[src/rtl/axi_traffic_gen_if.sv]
// Command-side bundle between the traffic generator and axi_master.
interface axi_traffic_gen_if #(
  parameter int AXI_ADDR_WIDTH = 32,
  parameter int AXI_DATA_WIDTH = 32
);
  localparam int STRB_W = AXI_DATA_WIDTH / 8;

  logic                      cmd_valid;
  logic                      cmd_ready;
  logic                      cmd_write;
  logic [AXI_ADDR_WIDTH-1:0] cmd_addr;
  logic [AXI_DATA_WIDTH-1:0] cmd_wdata;
  logic [STRB_W-1:0]         cmd_wstrb;
  logic [7:0]                cmd_len;
  logic [AXI_DATA_WIDTH-1:0] cmd_rdata;
  logic                      cmd_rvalid;
  logic                      cmd_rready;
  logic [1:0]                cmd_resp;

  modport master (
    output cmd_valid, cmd_write, cmd_addr, cmd_wdata, cmd_wstrb, cmd_len, cmd_rready,
    input  cmd_ready, cmd_rdata, cmd_rvalid, cmd_resp
  );

  modport slave (
    input  cmd_valid, cmd_write, cmd_addr, cmd_wdata, cmd_wstrb, cmd_len, cmd_rready,
    output cmd_ready, cmd_rdata, cmd_rvalid, cmd_resp
  );
endinterface

[src/rtl/axi_traffic_gen.sv]
// Write-then-readback BIST source for axi_master; optional watchdog via TRAFFIC_GEN_TIMEOUT_EN.
// States: IDLE idle | WR_REQ write cmd | WR_WAIT master busy | RD_REQ burst cmd | RD_DATA check beats | RD_WAIT master busy | DONE result held
module axi_traffic_gen #(
  parameter int          AXI_ADDR_WIDTH = 32,
  parameter int          AXI_DATA_WIDTH = 32,
  parameter logic [31:0] BASE_ADDR      = 32'h0000_0000,
  parameter int          NUM_WORDS      = 16,
  parameter int          BURST_LEN      = 3,
  parameter logic [31:0] SEED           = 32'hA5A5_0000,
  parameter int          TIMEOUT_CYCLES = 1000
) (
  input  logic                      clk,
  input  logic                      rst,
  input  logic                      start_i,
  output logic                      busy_o,
  output logic                      done_o,
  output logic                      pass_o,
  output logic [15:0]               err_count_o,
  output logic [AXI_ADDR_WIDTH-1:0] first_err_addr_o,
  output logic                      timeout_o,
  axi_traffic_gen_if.master         cmd
);
  localparam int STRB_W = AXI_DATA_WIDTH / 8;
  localparam int CNT_W  = $clog2(NUM_WORDS + 1);
  localparam logic [AXI_ADDR_WIDTH-1:0] ADDR_STEP = AXI_ADDR_WIDTH'(STRB_W);
  localparam logic [AXI_DATA_WIDTH-1:0] DATA_STEP = AXI_DATA_WIDTH'(32'h0101_0101);
  localparam logic [AXI_ADDR_WIDTH-1:0] ADDR0     = AXI_ADDR_WIDTH'(BASE_ADDR);
  localparam logic [AXI_DATA_WIDTH-1:0] DATA0     = AXI_DATA_WIDTH'(SEED);

  if ((NUM_WORDS % (BURST_LEN + 1)) != 0 || BURST_LEN > 255 || TIMEOUT_CYCLES < 1) begin : g_bad_cfg
    $error("axi_traffic_gen: NUM_WORDS must be a multiple of BURST_LEN+1 (BURST_LEN<=255)");
  end

  typedef enum logic [2:0] {IDLE, WR_REQ, WR_WAIT, RD_REQ, RD_DATA, RD_WAIT, DONE} state_e;

  state_e                    state_q, state_d;
  logic [CNT_W-1:0]          idx_q, idx_d;
  logic [7:0]                beat_q, beat_d;
  logic [AXI_ADDR_WIDTH-1:0] addr_q, addr_d;
  logic [AXI_DATA_WIDTH-1:0] data_q, data_d;
  logic [15:0]               err_q, err_d;
  logic [AXI_ADDR_WIDTH-1:0] fea_q, fea_d;
  logic                      clr_tmo;
  logic                      more;

`ifdef TRAFFIC_GEN_TIMEOUT_EN
  logic [31:0] tmo_cnt_q, tmo_cnt_d;
  logic        timeout_q, timeout_d;
  assign timeout_o = timeout_q;
`else
  assign timeout_o = 1'b0;
`endif

  assign busy_o           = (state_q != IDLE) && (state_q != DONE);
  assign done_o           = (state_q == DONE);
  assign pass_o           = done_o && (err_q == 16'd0) && !timeout_o;
  assign err_count_o      = err_q;
  assign first_err_addr_o = fea_q;
  assign more             = (idx_q < CNT_W'(NUM_WORDS));

  always_comb begin
    state_d        = state_q;
    idx_d          = idx_q;
    beat_d         = beat_q;
    addr_d         = addr_q;
    data_d         = data_q;
    err_d          = err_q;
    fea_d          = fea_q;
    clr_tmo        = 1'b0;
    cmd.cmd_valid  = 1'b0;
    cmd.cmd_write  = 1'b0;
    cmd.cmd_addr   = '0;
    cmd.cmd_wdata  = '0;
    cmd.cmd_wstrb  = '0;
    cmd.cmd_len    = 8'd0;
    cmd.cmd_rready = 1'b0;
`ifdef TRAFFIC_GEN_TIMEOUT_EN
    tmo_cnt_d      = tmo_cnt_q;
    timeout_d      = timeout_q;
`endif
    case (state_q)
      IDLE, DONE: begin
        if (start_i) begin
          state_d = WR_REQ;
          idx_d   = '0;
          beat_d  = 8'd0;
          addr_d  = ADDR0;
          data_d  = DATA0;
          err_d   = 16'd0;
          fea_d   = '0;
`ifdef TRAFFIC_GEN_TIMEOUT_EN
          timeout_d = 1'b0;
`endif
        end
      end
      WR_REQ: begin
        cmd.cmd_valid = 1'b1;
        cmd.cmd_write = 1'b1;
        cmd.cmd_addr  = addr_q;
        cmd.cmd_wdata = data_q;
        cmd.cmd_wstrb = '1;
        if (cmd.cmd_ready) begin
          clr_tmo = 1'b1;
          idx_d   = idx_q + 1'b1;
          addr_d  = addr_q + ADDR_STEP;
          data_d  = data_q + DATA_STEP;
          state_d = WR_WAIT;
        end
      end
      WR_WAIT: begin
        if (cmd.cmd_ready) begin
          if (more) begin
            state_d = WR_REQ;
          end else begin
            // read phase walks the same region again from word 0
            idx_d   = '0;
            addr_d  = ADDR0;
            data_d  = DATA0;
            state_d = RD_REQ;
          end
        end
      end
      RD_REQ: begin
        cmd.cmd_valid  = 1'b1;
        cmd.cmd_len    = 8'(BURST_LEN);
        cmd.cmd_addr   = addr_q;
        cmd.cmd_rready = 1'b1;
        if (cmd.cmd_ready) begin
          clr_tmo = 1'b1;
          beat_d  = 8'd0;
          state_d = RD_DATA;
        end
      end
      RD_DATA: begin
        cmd.cmd_rready = 1'b1;
        if (cmd.cmd_rvalid) begin
          clr_tmo = 1'b1;
          if ((cmd.cmd_rdata != data_q) || (cmd.cmd_resp != 2'b00)) begin
            if (err_q != 16'hFFFF) err_d = err_q + 16'd1;
            if (err_q == 16'd0) fea_d = addr_q;
          end
          idx_d  = idx_q + 1'b1;
          addr_d = addr_q + ADDR_STEP;
          data_d = data_q + DATA_STEP;
          if (beat_q == 8'(BURST_LEN)) state_d = RD_WAIT;
          else                         beat_d  = beat_q + 8'd1;
        end
      end
      RD_WAIT: begin
        if (cmd.cmd_ready) state_d = more ? RD_REQ : DONE;
      end
      default: state_d = IDLE;
    endcase
`ifdef TRAFFIC_GEN_TIMEOUT_EN
    tmo_cnt_d = (clr_tmo || !busy_o) ? 32'd0 : tmo_cnt_q + 32'd1;
    if (busy_o && !clr_tmo && (tmo_cnt_q == 32'(TIMEOUT_CYCLES - 1))) begin
      state_d   = DONE;
      timeout_d = 1'b1;
    end
`endif
  end

  always_ff @(posedge clk) begin
    if (rst) begin
      state_q <= IDLE;
      idx_q   <= '0;
      beat_q  <= 8'd0;
      addr_q  <= '0;
      data_q  <= '0;
      err_q   <= 16'd0;
      fea_q   <= '0;
`ifdef TRAFFIC_GEN_TIMEOUT_EN
      tmo_cnt_q <= 32'd0;
      timeout_q <= 1'b0;
`endif
    end else begin
      state_q <= state_d;
      idx_q   <= idx_d;
      beat_q  <= beat_d;
      addr_q  <= addr_d;
      data_q  <= data_d;
      err_q   <= err_d;
      fea_q   <= fea_d;
`ifdef TRAFFIC_GEN_TIMEOUT_EN
      tmo_cnt_q <= tmo_cnt_d;
      timeout_q <= timeout_d;
`endif
    end
  end
endmodule

[src/flat_wrapper.sv]
// flat-port wrapper written by rule: the top's interface ports become plain ports
module axi_traffic_gen_flat 
#(
  parameter int          AXI_ADDR_WIDTH = 32,
  parameter int          AXI_DATA_WIDTH = 32,
  parameter logic [31:0] BASE_ADDR      = 32'h0000_0000,
  parameter int          NUM_WORDS      = 16,
  parameter int          BURST_LEN      = 3,
  parameter logic [31:0] SEED           = 32'hA5A5_0000,
  parameter int          TIMEOUT_CYCLES = 1000
)
  (clk, rst, start_i, busy_o, done_o, pass_o, err_count_o, first_err_addr_o, timeout_o, cmd_cmd_valid, cmd_cmd_write, cmd_cmd_addr, cmd_cmd_wdata, cmd_cmd_wstrb, cmd_cmd_len, cmd_cmd_rready, cmd_cmd_ready, cmd_cmd_rdata, cmd_cmd_rvalid, cmd_cmd_resp);
  axi_traffic_gen_if #(.AXI_ADDR_WIDTH(AXI_ADDR_WIDTH), .AXI_DATA_WIDTH(AXI_DATA_WIDTH)) cmd_i ();
  input  logic clk;
  input  logic rst;
  input  logic start_i;
  output logic busy_o;
  output logic done_o;
  output logic pass_o;
  output logic [15:0] err_count_o;
  output logic [AXI_ADDR_WIDTH-1:0] first_err_addr_o;
  output logic timeout_o;
  output wire logic [$bits(cmd_i.cmd_valid)-1:0] cmd_cmd_valid;
  output wire logic [$bits(cmd_i.cmd_write)-1:0] cmd_cmd_write;
  output wire logic [$bits(cmd_i.cmd_addr)-1:0] cmd_cmd_addr;
  output wire logic [$bits(cmd_i.cmd_wdata)-1:0] cmd_cmd_wdata;
  output wire logic [$bits(cmd_i.cmd_wstrb)-1:0] cmd_cmd_wstrb;
  output wire logic [$bits(cmd_i.cmd_len)-1:0] cmd_cmd_len;
  output wire logic [$bits(cmd_i.cmd_rready)-1:0] cmd_cmd_rready;
  input wire logic [$bits(cmd_i.cmd_ready)-1:0] cmd_cmd_ready;
  input wire logic [$bits(cmd_i.cmd_rdata)-1:0] cmd_cmd_rdata;
  input wire logic [$bits(cmd_i.cmd_rvalid)-1:0] cmd_cmd_rvalid;
  input wire logic [$bits(cmd_i.cmd_resp)-1:0] cmd_cmd_resp;
  assign cmd_cmd_valid = cmd_i.cmd_valid;
  assign cmd_cmd_write = cmd_i.cmd_write;
  assign cmd_cmd_addr = cmd_i.cmd_addr;
  assign cmd_cmd_wdata = cmd_i.cmd_wdata;
  assign cmd_cmd_wstrb = cmd_i.cmd_wstrb;
  assign cmd_cmd_len = cmd_i.cmd_len;
  assign cmd_cmd_rready = cmd_i.cmd_rready;
  assign cmd_i.cmd_ready = cmd_cmd_ready;
  assign cmd_i.cmd_rdata = cmd_cmd_rdata;
  assign cmd_i.cmd_rvalid = cmd_cmd_rvalid;
  assign cmd_i.cmd_resp = cmd_cmd_resp;
  axi_traffic_gen #(.AXI_ADDR_WIDTH(AXI_ADDR_WIDTH), .AXI_DATA_WIDTH(AXI_DATA_WIDTH), .BASE_ADDR(BASE_ADDR), .NUM_WORDS(NUM_WORDS), .BURST_LEN(BURST_LEN), .SEED(SEED), .TIMEOUT_CYCLES(TIMEOUT_CYCLES)) u_core (.clk(clk), .rst(rst), .start_i(start_i), .busy_o(busy_o), .done_o(done_o), .pass_o(pass_o), .err_count_o(err_count_o), .first_err_addr_o(first_err_addr_o), .timeout_o(timeout_o), .cmd(cmd_i));
endmodule
[config.mk]
export PLATFORM = ihp-sg13g2
export DESIGN_NAME = axi_traffic_gen_flat
export DESIGN_NICKNAME = d
export VERILOG_FILES = /design/src/rtl/axi_traffic_gen_if.sv /design/src/rtl/axi_traffic_gen.sv /design/src/flat_wrapper.sv
export SDC_FILE = /design/constraint.sdc
export NUM_CORES = 1
export LEC_CHECK = 0
export ABC_AREA = 1
export BUFFER_PORTS_ARGS = -buffer_cell sg13g2_buf_2
export CORE_MARGIN = 35
export CORE_UTILIZATION = 25
export CTS_CLUSTER_DIAMETER = 200
export DETAILED_ROUTE_END_ITERATION = 12
export GPL_TIMING_DRIVEN = 0
export PLACE_DENSITY = 0.45
export SYNTH_ARGS = -nofsm -noshare
export SYNTH_HDL_FRONTEND = slang
export SYNTH_SLANG_ARGS = --single-unit
[constraint.sdc]
create_clock -name clk -period 2.2 [get_ports clk]
set_input_delay 0.22 -clock clk [delete_from_list [all_inputs] [get_ports clk]]
set_output_delay 0.22 -clock clk [all_outputs]
set_load 0.005 [all_outputs]
==> results of run 1 <==
[kinds of logic (layout without fill, tap and decap cells)]
logic type | count (synthesis) | count (layout)
flip-flops | 124 | 124
AND/OR/NAND/NOR | 452 | 452
other | 2 | 135
XOR/XNOR | 14 | 14
buffers and inverters | 198 | 610
AO/OA/AOI/OAI | 165 | 165
[layout make-up]
| type | instances | area [um^2] | share of cell area (%) |
|---|---|---|---|
| buffer | 58 | 445 | 2.37 |
| timing repair buffer | 362 | 3070 | 16.4 |
| inverter | 137 | 806 | 4.30 |
| tie | 135 | 980 | 5.23 |
| sequential | 124 | 6090 | 32.5 |
| clock inverter | 4 | 21.8 | 0.116 |
| multi-input combinational | 631 | 5810 | 31.0 |
| clock buffer | 49 | 1500 | 8.03 |
[metrics by stage]
stage               util [%]  setup WS, ns  hold slack [ns]
finish                  37.1        -0.132            0.125
detailed placement      30.7         -1.02            0.292
global placement        30.2        -0.846            0.286
floorplan                  -         0.123            0.275
global route            37.1        -0.268            0.114
CTS                     35.4       0.00185           0.0930
[sequential cells by signal, summed over array words and instances, names as in the netlist]
name                     flops
u_core.data_q               32
u_core.first_err_addr_o     30
u_core.err_count_o          16
u_core.idx_q                 5
u_core.state_q               3
u_core.beat_q                8
u_core.addr_q               30
[cell usage in the layout (no fill, tap or decap), types with 39 or more instances in the layout]
master      n
buf_1     234
buf_2     175
nor2_1    135
tiehi     124
inv_1     116
dfrbpq_1  114
nand2_1   103
a21oi_1    95
nand3_1    60
nor3_1     39
[synthesized netlist by cell type]
cell type,instances,area [um^2]
tiehi,1,7.26
nand3b_1,2,25.4
xor2_1,2,29.0
nor3_1,49,445
nand4_1,15,163
nand3_1,60,544
nor2b_1,13,118
buf_4,1,14.5
nand2b_1,4,36.3
nor4_1,17,185
a221oi_1,15,218
nor3_2,2,32.7
nand2_1,118,856
nor2_2,2,21.8
buf_2,2,18.1
xnor2_1,12,174
tielo,1,7.26
a21oi_1,99,898
inv_2,2,14.5
a21oi_2,1,14.5
nor2_1,156,1130
buf_1,57,414
or2_1,2,18.1
and2_1,3,27.2
nor2b_2,2,25.4
buf_8,1,23.6
o21ai_1,37,336
inv_1,135,735
nand2_2,4,43.5
dfrbpq_1,124,6070
and3_1,3,38.1
a22oi_1,13,141
[final timing paths]
check	start	end	slack (ns)
worst max-delay path	u_core.addr_q[5]$_SDFFE_PP0P_	u_core.addr_q[5]$_SDFFE_PP0P_	-0.13
worst min register to register	u_core.first_err_addr_o[12]$_SDFFE_PP0P_	u_core.first_err_addr_o[12]$_SDFFE_PP0P_	0.30
worst min-delay path	rst	u_core.first_err_addr_o[12]$_SDFFE_PP0P_	0.12
worst max register to register	u_core.addr_q[5]$_SDFFE_PP0P_	u_core.addr_q[5]$_SDFFE_PP0P_	-0.13
[power by group through the flow]
| stage | Sequential [mW] | Clock [mW] | Combinational [mW] |
|---|---|---|---|
| 2_1_floorplan | 3.50 | 0 | 1.49 |
| 3_5_place_dp | 3.55 | 0 | 2.77 |
| 6_report | 3.53 | 3.05 | 3.08 |
| 3_3_place_gp | 3.55 | 0 | 2.52 |
| 4_1_cts | 3.53 | 3.09 | 2.95 |
| 5_1_grt | 3.55 | 3.21 | 3.49 |
[critical path, delay by kind of cell, from the launching register on]
kind / cells / cell delay (ns)
buf+inv: 28 / 1.82
flops: 1 / 0.20
simple gates: 2 / 0.13
[routing by layer]
metal	up-vias	wire length [um]	part of all wire [%]	track usage, %
Metal1	4184	-	-	-
Metal2	3481	23200	53	15.2
Metal4	7	1230	2.8	0.133
Metal5	-	125	0.28	0.0655
Metal3	171	19300	44	10.4
[timing repair]
action	in CTS	in global routing
gates cloned	0	0
gates resized for setup	45	87
setup endpoints to repair	141	96
setup buffers	97	94
pin swaps	13	43
==> results.md, run 1 <==
* Status: complete, but fails checks
* Violated checks: max-fanout violations, negative setup slack
* Layout Nets at between 1500 and 2000
* Hold depth at 3
* WL per Instance at 29.2 um
* Post-Route Setup TNS at -0.132 ns
* Largest family of logic cells by synthesized area: simple AND/OR/NAND/NOR gates
* Sequential area share after synthesis at 47.3%
* Synth unique cells at 32
* Die height at 297 um
* Simple-gate share of the synthesized area at between 20% and 30%
* Setup WS post-layout at -0.132 ns
* TritonCTS clock tree: built
* Clock share of power at approximately a third
* Residual DRC at 0
* Clk pin slew, worst setup/hold paths at roughly 0.03 ns
* DP Cell Count at 1284
* Worst path slowest cell: dfrbpq_2
* Unrepaired setup endpoints after global routing: yes
* Worst-path fanout max at 3
* Via density at 5.23
* Iter 0 DRT Violations at about 330
* Cts hold-fix bufs at 0
* Clock root buffer: buf_8
* Max-cap viol count at 0
* Internal at 6.60 mW
* Compound-cell area share of the yosys netlist at around an eighth
* Drt pass-1 iters at 4
* Cell area after layout at roughly 0.019 mm^2
* Max-fanout violation count at 1
* Synthesized flop and latch total at ~120
* Combinational share of power at between 30% and 40%
* Die Wd at slightly below 300 um
* Total grt overflow at 0
* Critical Path End Type: flip-flop
* Critical Path Start Type: flip-flop
* Max-slew violation count at 0
* Cells on worst reg2reg path at 30
* First-pass GRT wire length at around 62 mm
* Ports at 170
* Clock Skew at between 0.006 and 0.007 ns
* Syn Std Cell Area at 0.0128 mm^2
* Clock H-tree levels at 5
* Fmax at approximately 430 MHz
* Area of the die at ~0.09 mm^2
* Cell Area, Placed at 0.0155 mm^2
* Hold crit path type: input port to flip-flop
* Synth Warn # at 1
* Inserted Clock Buffers at 49
* Data required, critical path at between 2 and 2.5 ns
* Final Cycle Share at 106%
* Part of the power in registers at between 30% and 40%
* CP max stage delay at 0.20 ns
* Total Wirelength at 43.9 mm
* Total core area at 0.0504 mm^2
* Synthesized area per cell at between 10 and 15 um^2
* Worst-case clock buffer depth at 3
* Multiplexer area fraction after synthesis at 0%
* Leakage at between 2000 and 2500 nW
* Area delta synth->final at 45.9%
* Antenna violations before repair at 0
* Clk Latency, worst-skew pair at approximately 0.37 ns
* Sw Pwr at roughly 3.1 mW
* Critical Path Most Common Cell: buf_1
* Initial core utilization at approximately a quarter
* Tot GR Track Use at 6.33%
* Worst path arrival time at 2.56 ns
* I/O Buffers at 157
* Final setup fails at 1
* Ant. Diodes at 0
* Post-Syn Instances at around 960
* Hold Fails Final Rpt at 0
* Sw Ratio at a little under a third
* Max VDD drop at around 0.0068 V
* Vias at approximately 7800
* Fill count at around 3400
* Clock sinks at 124
* Tap cells at 0
* Max_slew headroom at about 87%
* XOR/XNOR share of the synthesized area at under 10%
* Share of layout cells above drive strength 1 at between 20% and 30%
* Largest net degree at the start of global routing at 17
* Number of global-route vias before repair at around 8000
* Worst slew pin tran at approximately 0.32 ns
* Pwr Total at approximately 9.7 mW
* Antenna Violating Nets Remaining at 0
* Power per Cell Area at 516 mW/mm^2
* Cell Count, Final, Fillers Out at 1500
* Setup Crit Path Kind: flip-flop to flip-flop
* Post-DP HPWL at around 34 mm
* GPL Wtd Cong at a little over 0.5
* FP Rows at 59
* Post-layout minimum cycle time at around 2.3 ns
No activity file was read; power rests on OpenSTA's default activity.
==> run 2, diff against run 1 <==
CORE_UTILIZATION = 50   (was 25)
PLACE_DENSITY = 0.79   (was 0.45)
==> run 2 against run 1 <==
Net effect:
- the run still ends with max-fanout violations, negative setup slack unresolved
- core utilization increased by 37 points
- sequential share of layout area increased by 0.64 points
- register-to-register slack improved by 0.03 ns
- die area decreased by 40%
- critical path type unchanged
- largest cell class unchanged
- largest power group unchanged
==> results.md, run 2 (same netlist as run 1, synthesis figures left out) <==
* Status: complete, but fails checks
* Violated checks: max-fanout violations, negative setup slack
* Setup Crit Path Kind: flip-flop to flip-flop
* Cell Count, Final, Fillers Out at 1444
* Max-slew violation count at 0
* Post-layout minimum cycle time at about 2.3 ns
* WL per Instance at about 28 um
* Unrepaired setup endpoints after global routing: yes
* GR Util Metal3 at between 10% and 20%
* Critical Path Start Type: flip-flop
* DP Cell Count at between 1000 and 1500
* Clock sinks at roughly 120
* Final setup fails at 15
* Worst slew pin tran at slightly below 0.3 ns
* Die Wd at between 200 and 250 um
* Clk pin slew, worst setup/hold paths at 0.02 ns
* Worst-path fanout max at 4
* Max-cap viol count at 0
* Max_slew headroom at 88.4%
* Cts hold-fix bufs at 0
* Hold crit path type: input port to flip-flop
* Largest net degree at the start of global routing at 17
* Antenna violations before repair at 0
* Final Cycle Share at 105%
* Die height at roughly 230 um
* Pwr Total at 9.79 mW
* Cell area after layout at approximately 0.018 mm^2
* First-pass GRT wire length at ~57 mm
* Largest Register: u_core.data_q
* Clock root buffer: buf_8
* Fmax at 435 MHz
* Ant. Diodes at 0
* Post-Route Setup TNS at -1.04 ns
* Initial core utilization at 51.8%
* CP max stage delay at 0.19 ns
* Critical Path Source: u_core.err_count_o[0]$_SDFFE_PP0P_
* Worst path arrival time at 2.54 ns
* Clk Latency, worst-skew pair at approximately 0.37 ns
* Max VDD drop at 0.00979 V
* Critical Path Most Common Cell: nor2_2
* Most frequent cells in the layout: buf_1, buf_2, nor2_1
* Antenna Violating Nets Remaining at 0
* Max-fanout violation count at 1
* Critical Path End Type: flip-flop
* Total core area at around 0.025 mm^2
* GPL Wtd Cong at roughly 0.53
* Vias at approximately 8300
* Power per Cell Area at 534 mW/mm^2
* Area delta synth->final at 43.0%
* Clock Skew at around 0.011 ns
* Commonest non-fill, non-tap cell in the layout: buf_1
* Layout Nets at roughly 1500
* Via density at 5.77
* TritonCTS clock tree: built
* Residual DRC at 0
* Clock H-tree levels at 5
* Total Wirelength at between 40 and 50 mm
* Tap cells at 0
* Worst reg2reg startpoint: u_core.err_count_o[0]$_SDFFE_PP0P_
* Total grt overflow at 0
* Worst path slowest cell: dfrbpq_2
* Tot GR Track Use at roughly a tenth
* I/O Buffers at ~160
* Largest register FFs at 32
* Ports at 170
* Data required, critical path at between 2 and 2.5 ns
* Leakage at ~520 nW
* Setup WS post-layout at -0.0999 ns
* Inserted Clock Buffers at a little under 50
* Drt pass-1 iters at 5
* Hold wc startpoint: cmd_cmd_rvalid
* Cell Area, Placed at between 0.015 and 0.02 mm^2
* Share of layout cells above drive strength 1 at 23.1%
* Hold Fails Final Rpt at 0
* Metal4 usage in global routing at less than 1%
* Post-DP HPWL at 29.5 mm
* GR Layer Usage Metal2 at about a quarter
* Busiest grt layer: Metal2
* Setup WS pre-CTS at -0.687 ns
* Iter 0 DRT Violations at around 570
* Worst-case clock buffer depth at 3
* Number of global-route vias before repair at just under 8000
* FP Rows at 41
* Area of the die at around 0.053 mm^2
==> run 2: cell count changes in the layout (fill, tap and decap cells not counted), sizes merged <==
cell	change
buf	-56
==> run 2: worst max-delay path: cells and delay by family (launching register included) <==
family	cells	cell delay, ns
buf+inv	10	0.55
flops	1	0.19
simple gates	19	1.42
==> run 2: through the flow <==
| stage | util [%] | hold WS, ns |
|---|---|---|
| floorplan | - | 0.275 |
| global placement | 61.4 | 0.288 |
| detailed placement | 62.6 | 0.295 |
| CTS | 71.8 | 0.190 |
| global route | 74.1 | 0.200 |
| finish | 74.1 | 0.200 |
==> run 2: worst paths after layout <==
check                                        endpoint  slack (ns)  cells after the start
min reg2reg  u_core.first_err_addr_o[16]$_SDFFE_PP0P_        0.30                      2
min                     u_core.beat_q[0]$_SDFFE_PP0P_        0.20                      5
max               u_core.err_count_o[11]$_SDFFE_PP0P_        -0.1                     29
max reg2reg       u_core.err_count_o[11]$_SDFFE_PP0P_        -0.1                     29
==> run 2: timing repair <==
| item | 4_1_cts | 5_1_grt |
|---|---|---|
| setup buffers | 83 | 45 |
| resized for setup | 47 | 87 |
| endpoints found under the setup margin | 122 | 91 |
| cloned | 0 | 0 |
| pin swaps | 10 | 32 |
==> run 2: power by group <==
group	switching, mW	total (mW)	internal, mW
registers	0.131	3.52	3.39
clock network	0.888	3.05	2.16
logic	2.07	3.23	1.16
total	3.09	9.79	6.71
==> run 2: routing by layer <==
metal	vias up	routed length [um]	share of wire, %
Metal4	2	3400	8.5
Metal5	-	2	0.0050
Metal3	475	16300	41
Metal1	4066	-	-
Metal2	3782	20400	51
==> run 2: final cells by class <==
type,instances,area [um^2]
plain buffers,60,470
clock buffers,49,1500
clock inverters,4,21.8
fillers,1131,6430
inverters,137,802
multi-input cells,631,5810
flip-flops and latches,124,6090
tie cells,135,980
repair buffers,304,2670
==> run 3, diff against run 2 <==
BUFFER_PORTS_ARGS = not set   (was -buffer_cell sg13g2_buf_2)
CORE_UTILIZATION = 55   (was 50)
DONT_BUFFER_PORTS = 1   (was not set)
PLACE_DENSITY = 0.77   (was 0.79)
==> run 3 against run 2 <==
Net effect:
- the flow still finishes with violations (max-fanout violations, negative setup slack)
- largest power group unchanged
- combinational power shrank 7.1%
- hold slack worse by 0.068 ns
- critical path type unchanged
- clock power about the same
- die area shrank 6.4%
- global-route usage up 0.13 points
- total power down 2.0%
- sequential cell count did not move
- via count is 6.9% lower
- sequential power increased by 1%
- sequential share of layout area rose by 2.7 points
==> results.md, run 3 (same netlist as run 1, synthesis figures left out) <==
* Post-layout minimum cycle time at about 2.3 ns
* Cells on worst reg2reg path at 18
* WHS Endpoint: u_core.beat_q[0]$_SDFFE_PP0P_
* Via density at around 6.0
* Hold Fails Final Rpt at 0
* Number of global-route vias before repair at between 7000 and 8000
* Clock root buffer: buf_8
* Worst-case clock buffer depth at 3
* Ports at 170
* WL per Instance at 29.3 um
* Setup WS post-layout at -0.110 ns
* Max-fanout violation count at 1
* Violated checks: max-fanout violations, negative setup slack
* Iter 0 DRT Violations at roughly 670
* Worst reg2reg startpoint: u_core.data_q[1]$_SDFFE_PP0P_
* I/O Buffers at 0
* Post-Route Setup TNS at -0.450 ns
* Area delta synth->final at 32.1%
* Tap cells at 0
* Status: complete, but fails checks
* Worst-path fanout max at 4
* Commonest non-fill, non-tap cell in the layout: buf_1
* Reg2reg setup slack at -0.11 ns
* Final Cycle Share at 105%
* Antenna Violating Nets Remaining at 0
* Cell Count, Final, Fillers Out at between 1000 and 1500
* Ant. Diodes at 0
* GPL Wtd Cong at approximately 0.55
* Hold crit path type: input port to flip-flop
* Vias at between 7000 and 8000
* Die Wd at ~220 um
* Max VDD drop at ~0.012 V
* Max-cap viol count at 0
* Die height at approximately 220 um
* Area of the die at just under 0.05 mm^2
* Data required, critical path at roughly 2.4 ns
* Drt pass-1 iters at 5
* Hold depth at 4
* Setup Crit Path Kind: flip-flop to flip-flop
* Power per Cell Area at 566 mW/mm^2
* Max_slew headroom at around 87%
* Cts hold-fix bufs at 0
* Clock sinks at between 100 and 150
* DP Cell Count at ~1100
* Total grt overflow at 0
* Worst path arrival time at 2.55 ns
* Inserted Clock Buffers at 49
* Total Wirelength at around 38 mm
* Unrepaired setup endpoints after global routing: yes
* Critical Path Source: u_core.data_q[1]$_SDFFE_PP0P_
* R2R Path End: u_core.data_q[31]$_SDFFE_PP0P_
* TritonCTS clock tree: built
* Critical Path Start Type: flip-flop
* Critical Path End Type: flip-flop
* Hold wc startpoint: cmd_cmd_rvalid
* Largest register FFs at 32
* Clk pin slew, worst setup/hold paths at 0.02 ns
* Largest Register: u_core.data_q
* Most frequent cells in the layout: buf_1, nor2_1, tiehi
* Largest net degree at the start of global routing at 17
* Clock Skew at just over 0.006 ns
* Fill count at between 1000 and 1500
* Leakage at between 400 and 500 nW
* Residual DRC at 0
* Share of layout cells above drive strength 1 at 14.3%
* Max-slew violation count at 0
* First-pass GRT wire length at between 50 and 60 mm
* Post-DP HPWL at roughly 28 mm
* Layout Nets at 1324
* Clock H-tree levels at 5
* Tot GR Track Use at approximately a tenth
* Fmax at between 400 and 500 MHz
* Worst slew pin tran at ~0.32 ns
* Initial core utilization at 57.0%
* Total core area at between 0.02 and 0.025 mm^2
* Final setup fails at 10
* Antenna violations before repair at 0
* Clk Latency, worst-skew pair at roughly 0.37 ns
* FP Rows at 39
==> run 3: changes by cell type in the layout (fill, tap and decap cells not counted), sizes merged <==
| cell | previous run | this run |
|---|---|---|
| buf | 413 | 256 |
==> run 3: how the worst max path moves through the flow <==
stage                                                     endpoint  slack [ns]
after floorplan                     u_core.data_q[29]$_SDFFE_PP0P_        0.12
after global placement               u_core.addr_q[4]$_SDFFE_PP0P_       -0.64
after detailed placement            u_core.data_q[10]$_SDFFE_PP0P_       -0.81
after CTS                 u_core.first_err_addr_o[28]$_SDFFE_PP0P_      -0.002
after global routing                u_core.data_q[31]$_SDFFE_PP0P_       -0.20
final                               u_core.data_q[31]$_SDFFE_PP0P_       -0.11
==> run 3: worst max-delay path, cell delays in order, from the launching register on <==
cell and delay (ns):
dfrbpq_2 0.21, nand3_1 0.15, nor3_2 0.14, nand4_1 0.13, buf_1 0.11, nand2_2 0.04
nand3_1 0.13, nor3_2 0.13, nand3_1 0.14, nand2_2 0.07, nand3_1 0.11, nor2b_2 0.08
nand3_1 0.15, buf_1 0.12, a21oi_2 0.10, nand4_1 0.17, nand2_1 0.07, nand2_1 0.06
a21oi_1 0.07
==> run 3: power by group <==
part / switching, mW / internal, mW
Combinational: 1.96 / 1.05
Clock: 0.878 / 2.16
Sequential: 0.169 / 3.39
Total: 3.00 / 6.59
==> run 3: repair_timing <==
item                                    4_1_cts  5_1_grt
endpoints found under the setup margin      113       97
setup buffers                                94       45
gates resized for setup                      48       87
pin swaps                                    10       32
==> run 3: final cells by class <==
class                           instances  area (um^2)  share of cell area, %
Buffer                                 59          468                   2.76
Sequential cell                       124         6090                   35.9
Inverter                              137          797                   4.70
Tie cell                              135          980                   5.78
Multi-Input combinational cell        631         5840                   34.5
Clock buffer                           49         1500                   8.87
Clock inverter                          4         21.8                  0.128
Timing Repair Buffer                  148         1260                   7.40
==> run 3: through the flow <==
| stage | worst slack (ns) | utilization [%] | hold slack [ns] | total power, mW | cell area [um^2] |
|---|---|---|---|---|---|
| 6_report | -0.110 | 75.4 | 0.132 | 9.60 | 17000 |
| 5_1_grt | -0.203 | 75.4 | 0.136 | 10.0 | 17000 |
| 4_1_cts | -0.00234 | 72.9 | 0.170 | 9.10 | 16400 |
| 3_5_place_dp | -0.809 | 62.5 | 0.296 | 5.93 | 14100 |
| 3_3_place_gp | -0.644 | 61.3 | 0.288 | 5.70 | 13800 |
| 2_1_floorplan | 0.123 | - | 0.275 | 4.99 | 13800 |
==> run 3: routing by layer <==
| layer | wire (um) | track usage [%] | up-vias | share of wire, % |
|---|---|---|---|---|
| Metal1 | - | - | 3755 | - |
| Metal2 | 18500 | 24.0 | 3504 | 49 |
| Metal3 | 15900 | 15.1 | 474 | 42 |
| Metal4 | 3130 | 1.03 | 17 | 8.3 |
| Metal5 | 195 | 0.0848 | - | 0.52 |
